**config.mk**
```make
export PLATFORM = ihp-sg13g2
export DESIGN_NAME = stopwatch_timer_core
export DESIGN_NICKNAME = d
export VERILOG_FILES = /design/src/rtl/stopwatch_timer_core.sv
export SDC_FILE = /design/constraint.sdc
export NUM_CORES = 1
export LEC_CHECK = 0
export BUFFER_PORTS_ARGS = -buffer_cell sg13g2_buf_2
export CORE_ASPECT_RATIO = 0.9
export CORE_MARGIN = 25
export CORE_UTILIZATION = 40
export DETAILED_ROUTE_END_ITERATION = 10
export SYNTH_ARGS = -nofsm -noshare
export SYNTH_HDL_FRONTEND = slang
export SYNTH_SLANG_ARGS = --single-unit
```
**constraint.sdc**
```tcl
create_clock -name clk -period 1.3 [get_ports clk]
set_clock_uncertainty 0.05 [all_clocks]
set_input_delay 0.13 -clock clk [delete_from_list [all_inputs] [get_ports clk]]
set_output_delay 0.13 -clock clk [all_outputs]
set_load 0.02 [all_outputs]
```
**src/rtl/stopwatch_timer_core.sv**
```systemverilog
// ============================================================================
// stopwatch_timer_core : run/pause stopwatch with prescaler, wrap/expiry, lap
// Revision 1.0
// ============================================================================
`default_nettype none

module stopwatch_timer_core #(
    parameter int CNT_W    = 16,
    parameter int TICK_DIV = 1000
) (
    input  logic             clk,
    input  logic             rst_n,
    input  logic             start,
    input  logic             stop,
    input  logic             reset,
    input  logic             lap,
    input  logic             mode_down,
    input  logic [CNT_W-1:0] load_val,
    output logic [CNT_W-1:0] count,
    output logic [CNT_W-1:0] lap_val,
    output logic             lap_valid,
    output logic             wrap,
    output logic             expired,
    output logic [1:0]       status
);

    typedef enum logic [1:0] {
        ST_IDLE    = 2'b00,
        ST_RUNNING = 2'b01,
        ST_PAUSED  = 2'b10,
        ST_EXPIRED = 2'b11
    } state_t;

    localparam int                C_PRE_W    = (TICK_DIV > 1) ? $clog2(TICK_DIV) : 1;
    localparam logic [C_PRE_W-1:0] C_PRE_LAST = C_PRE_W'(TICK_DIV - 1);
    localparam logic [C_PRE_W-1:0] C_PRE_ONE  = C_PRE_W'(1);
    localparam logic [CNT_W-1:0]   C_CNT_ONE  = CNT_W'(1);

    state_t             state_q, state_d;
    logic [CNT_W-1:0]   count_q, count_d;
    logic [C_PRE_W-1:0] presc_q, presc_d;
    logic               dir_q, dir_d;
    logic [CNT_W-1:0]   lap_val_q, lap_val_d;
    logic               lap_valid_q, lap_valid_d;
    logic               wrap_q, wrap_d;
    logic               expired_q, expired_d;

    logic w_tick;
    logic w_go;
    logic w_last_down;

    assign w_tick      = (presc_q == C_PRE_LAST);
    // stop outranks start in every state
    assign w_go        = start & ~stop;
    assign w_last_down = w_tick & dir_q & (count_q == C_CNT_ONE);

    always_comb begin
        state_d     = state_q;
        count_d     = count_q;
        presc_d     = presc_q;
        dir_d       = dir_q;
        lap_val_d   = lap_val_q;
        lap_valid_d = 1'b0;
        wrap_d      = 1'b0;
        expired_d   = 1'b0;

        // lap samples the count as it stood before this edge's update
        if (lap && !reset && (state_q == ST_RUNNING || state_q == ST_PAUSED)) begin
            lap_val_d   = count_q;
            lap_valid_d = 1'b1;
        end

        if (reset) begin
            state_d = ST_IDLE;
            count_d = '0;
            presc_d = '0;
        end else begin
            case (state_q)
                ST_IDLE: begin
                    count_d = '0;
                    presc_d = '0;
                    if (w_go) begin
                        dir_d = mode_down;
                        if (mode_down) begin
                            count_d = load_val;
                            if (load_val == '0) begin
                                state_d   = ST_EXPIRED;
                                expired_d = 1'b1;
                            end else begin
                                state_d = ST_RUNNING;
                            end
                        end else begin
                            state_d = ST_RUNNING;
                        end
                    end
                end
                ST_RUNNING: begin
                    if (w_tick) begin
                        presc_d = '0;
                        if (dir_q) begin
                            count_d = count_q - C_CNT_ONE;
                            if (w_last_down) begin
                                state_d   = ST_EXPIRED;
                                expired_d = 1'b1;
                            end
                        end else begin
                            count_d = count_q + C_CNT_ONE;
                            wrap_d  = &count_q;
                        end
                    end else begin
                        presc_d = presc_q + C_PRE_ONE;
                    end
                    // reaching zero on the same edge as stop still expires
                    if (stop && !w_last_down) begin
                        state_d = ST_PAUSED;
                    end
                end
                ST_PAUSED: begin
                    if (w_go) begin
                        state_d = ST_RUNNING;
                    end
                end
                ST_EXPIRED: begin
                    count_d = '0;
                    presc_d = '0;
                    if (w_go) begin
                        if (load_val == '0) begin
                            expired_d = 1'b1;
                        end else begin
                            count_d = load_val;
                            state_d = ST_RUNNING;
                        end
                    end
                end
                default: begin
                    state_d = ST_IDLE;
                end
            endcase
        end
    end

    always_ff @(posedge clk or negedge rst_n) begin
        if (!rst_n) begin
            state_q     <= ST_IDLE;
            count_q     <= '0;
            presc_q     <= '0;
            dir_q       <= 1'b0;
            lap_val_q   <= '0;
            lap_valid_q <= 1'b0;
            wrap_q      <= 1'b0;
            expired_q   <= 1'b0;
        end else begin
            state_q     <= state_d;
            count_q     <= count_d;
            presc_q     <= presc_d;
            dir_q       <= dir_d;
            lap_val_q   <= lap_val_d;
            lap_valid_q <= lap_valid_d;
            wrap_q      <= wrap_d;
            expired_q   <= expired_d;
        end
    end

    assign count     = count_q;
    assign lap_val   = lap_val_q;
    assign lap_valid = lap_valid_q;
    assign wrap      = wrap_q;
    assign expired   = expired_q;
    assign status    = state_q;

endmodule

`default_nettype wire

```
==> impl_metrics.env <==
export IMPL_p_per_area_nw_per_um2=524
export IMPL_synthDominantCellAreaShare=0.484
export IMPL_synth_seq_cells=48
export IMPL_antenna_found_initial=0
export IMPL_worstPathCellList="or3_1 -> nor4_2 -> a22oi_1 -> and2_1 -> o21ai_1 -> o21ai_1"
export IMPL_drive_gt1_frac=0.264
export IMPL_finalCritPeriodShare=0.970
export IMPL_antenna_cells=0
export IMPL_synthFlopType="dfrbpq_1"
export IMPL_maxCapViolations=0
export IMPL_synth_mux_area_frac=0.0448
export IMPL_crit_arrival_ps=1320
export IMPL_root_buffer="buf_4"
export IMPL_path_depth=6
export IMPL_clockBufferDepth=2
export IMPL_cts_tree="done"
export IMPL_clkTransAtPathRegs_ps=50
export IMPL_crit_fanout=5
export IMPL_yosysTopAreaCell="dfrbpq_1"
export IMPL_crit_start="count[2]"
export IMPL_cp_start_kind="register"
export IMPL_grt_ovfl_total=0
export IMPL_slowest_stage="nor4_2"
export IMPL_cts_buffers=9
export IMPL_vias_per_cell=6.19
export IMPL_gp_congestion=0.494
export IMPL_timing_hold_violations_final=0
export IMPL_netlist_area_um2=4860
export IMPL_fin_util=0.509
export IMPL_avgSynthCellArea_um2=16.4
export IMPL_design_core_area_um2=11800
export IMPL_firstDrtPassIters=4
export IMPL_syn_to_final_growth_pct=23.8
export IMPL_endpoint="count[9]"
export IMPL_holdCritPathClass="in2reg"
export IMPL_post_drt_wl_per_cell_um=27.1
export IMPL_n_tap_cell=0
export IMPL_pin_count=60
export IMPL_leakage_uw=0.390
export IMPL_slew_viol_final=0
export IMPL_grt_pass1_wl_um=17800
export IMPL_synth_warnings=1
export IMPL_busiest_layer="Metal2"
export IMPL_rr_worst_depth=6
export IMPL_initialDrtViolationCount=214
export IMPL_synth_area_leaders="dfrbpq_1 (48%), o21ai_1 (7.7%), nor2_1 (4.5%), mux2_1 (4.5%), a22oi_1 (3.6%)"
export IMPL_relSlewSlack=0.888
export IMPL_nFillCells=702
export IMPL_synthTopCellsByCount="dfrbpq_1 (48), o21ai_1 (41), nor2_1 (30)"
export IMPL_regToRegStartpoint="count[2]"
export IMPL_postRouteAntennaNets=0
export IMPL_wirelength_um=11300
export IMPL_synth_comb_area_leader="simple AND/OR/NAND/NOR gates"
export IMPL_layout_cells_non_filler=417
export IMPL_num_nets_final=442
export IMPL_crit_top_cell="o21ai_1"
export IMPL_cp_slowest_stage_delay_ps=230
export IMPL_ys_types=35
export IMPL_setup_viol=0
export IMPL_vias=2581
export IMPL_required_ps=1360
export IMPL_finalSetupTns_ps=0
export IMPL_use_metal2=0.144
export IMPL_synth_xor_xnor_area_share=0.0299
export IMPL_start_util=0.412
export IMPL_fin_crit_ps=1260
export IMPL_placedCellCount=399
export IMPL_synthCells=296
export IMPL_peakVddDrop_v=0.00901
export IMPL_whs_ps=21.8
export IMPL_clock_latency_ps=240
export IMPL_grtUsageTotal=0.0600
export IMPL_grt_setup_unrepaired="true"
export IMPL_io_buffers=59
export IMPL_yosysMostFrequentCell="dfrbpq_1"
export IMPL_critPathBufInv=0
export IMPL_h_tree_depth=3
export IMPL_worst_setup_path_end_kind="register"
export IMPL_hpwlAfterDp_um=8860
export IMPL_fmax_ghz=0.793
export IMPL_fp_row_count=27
export IMPL_die_area_um2=25700
export IMPL_synth_simple_area_share=0.235
export IMPL_drc=0
export IMPL_gr_usage_metal3=0.101
export IMPL_grt_max_degree=9
export IMPL_synth_compound_area_share=0.158
export IMPL_r2r_setup_slack_ps=40
export IMPL_r2r_end="count[9]"
export IMPL_critical_path_class="reg2reg"
export IMPL_drv_fanout=0
export IMPL_chipWidth_um=166
export IMPL_outcome="finished clean"
export IMPL_seq_area_frac_synth=0.484
export IMPL_grt_use_metal4=0.000702
export IMPL_path_delay_family="simple AND/OR/NAND/NOR gates"
export IMPL_cts_sinks=48
export IMPL_first_global_vias=2676
export IMPL_tightest_slew_ps=281
export IMPL_regArea_um2=2360
export IMPL_chipHeight_um=155
export IMPL_syn_nets=319
export IMPL_multi_input_area_um2=2350
## worst min-delay path by stage
| stage | startpoint | slack (ps) | endpoint | cells after the start |
|---|---|---|---|---|
| floorplan | rst_n | 180 | count[0] | 0 |
| global placement | lap_val[5] | 220 | lap_val[5] | 2 |
| detailed placement | lap_val[8] | 230 | lap_val[8] | 2 |
| CTS | reset | 20 | presc_q[0] | 2 |
| global route | reset | 10 | presc_q[0] | 2 |
| finish | reset | 20 | presc_q[0] | 2 |
## cell usage in the layout, fill, tap and decap left out, types with 12 or more instances in the layout
master,Yosys,final
dfrbpq_1,48,44
nand2_1,14,14
o21ai_1,41,41
buf_4,2,12
mux2_1,12,12
a22oi_1,16,16
nor3_1,16,12
a21oi_1,14,14
buf_2,3,72
buf_1,7,49
nor2_1,30,29
## sequential cells by signal, indices dropped and copies added (netlist names)
signal,count
count,16
dir_q,1
expired,1
lap_val,16
lap_valid,1
presc_q,10
status,2
wrap,1
## metal layers
| layer | wire length [um] | vias to the layer above |
|---|---|---|
| Metal5 | 0 | - |
| Metal4 | 237 | 0 |
| Metal2 | 5860 | 1177 |
| Metal3 | 5200 | 53 |
| Metal1 | - | 1351 |
## final cells by class
class                   instances  area share
flip-flops and latches         48       0.392
multi-input cells             223       0.390
repair buffers                127       0.187
clock buffers                   9      0.0217
inverters                      10     0.00905
## metrics by stage
step                      instance area (um^2)  setup slack (ps)  total power (uW)
final                                     6010              38.8              3150
after global routing                      6010             -28.5              3270
after CTS                                 5860              5.54              3140
after detailed placement                  5730             -38.4              2570
after global placement                    5730             -5.49              2570
after floorplan                           4860              78.9              2390
## power breakdown
| part | internal [uW] | switching (uW) | total (uW) |
|---|---|---|---|
| clock | 255 | 323 | 578 |
| sequential | 2080 | 34.8 | 2120 |
| combinational | 193 | 262 | 455 |
| total | 2530 | 620 | 3150 |
## kinds of logic (layout without fill, tap and decap cells)
kind of cell,Yosys count,count (layout)
buf+inv,25,146
mux,12,12
compound gates,78,78
flops,48,48
simple gates,123,123
xor+xnor,10,10
## repair_timing
item                       CTS  global route
setup endpoints to repair    0            21
setup buffers                0             9
hold buffers                 0             0
gates resized for setup      0            19
No activity file was read; power rests on OpenSTA's default activity.
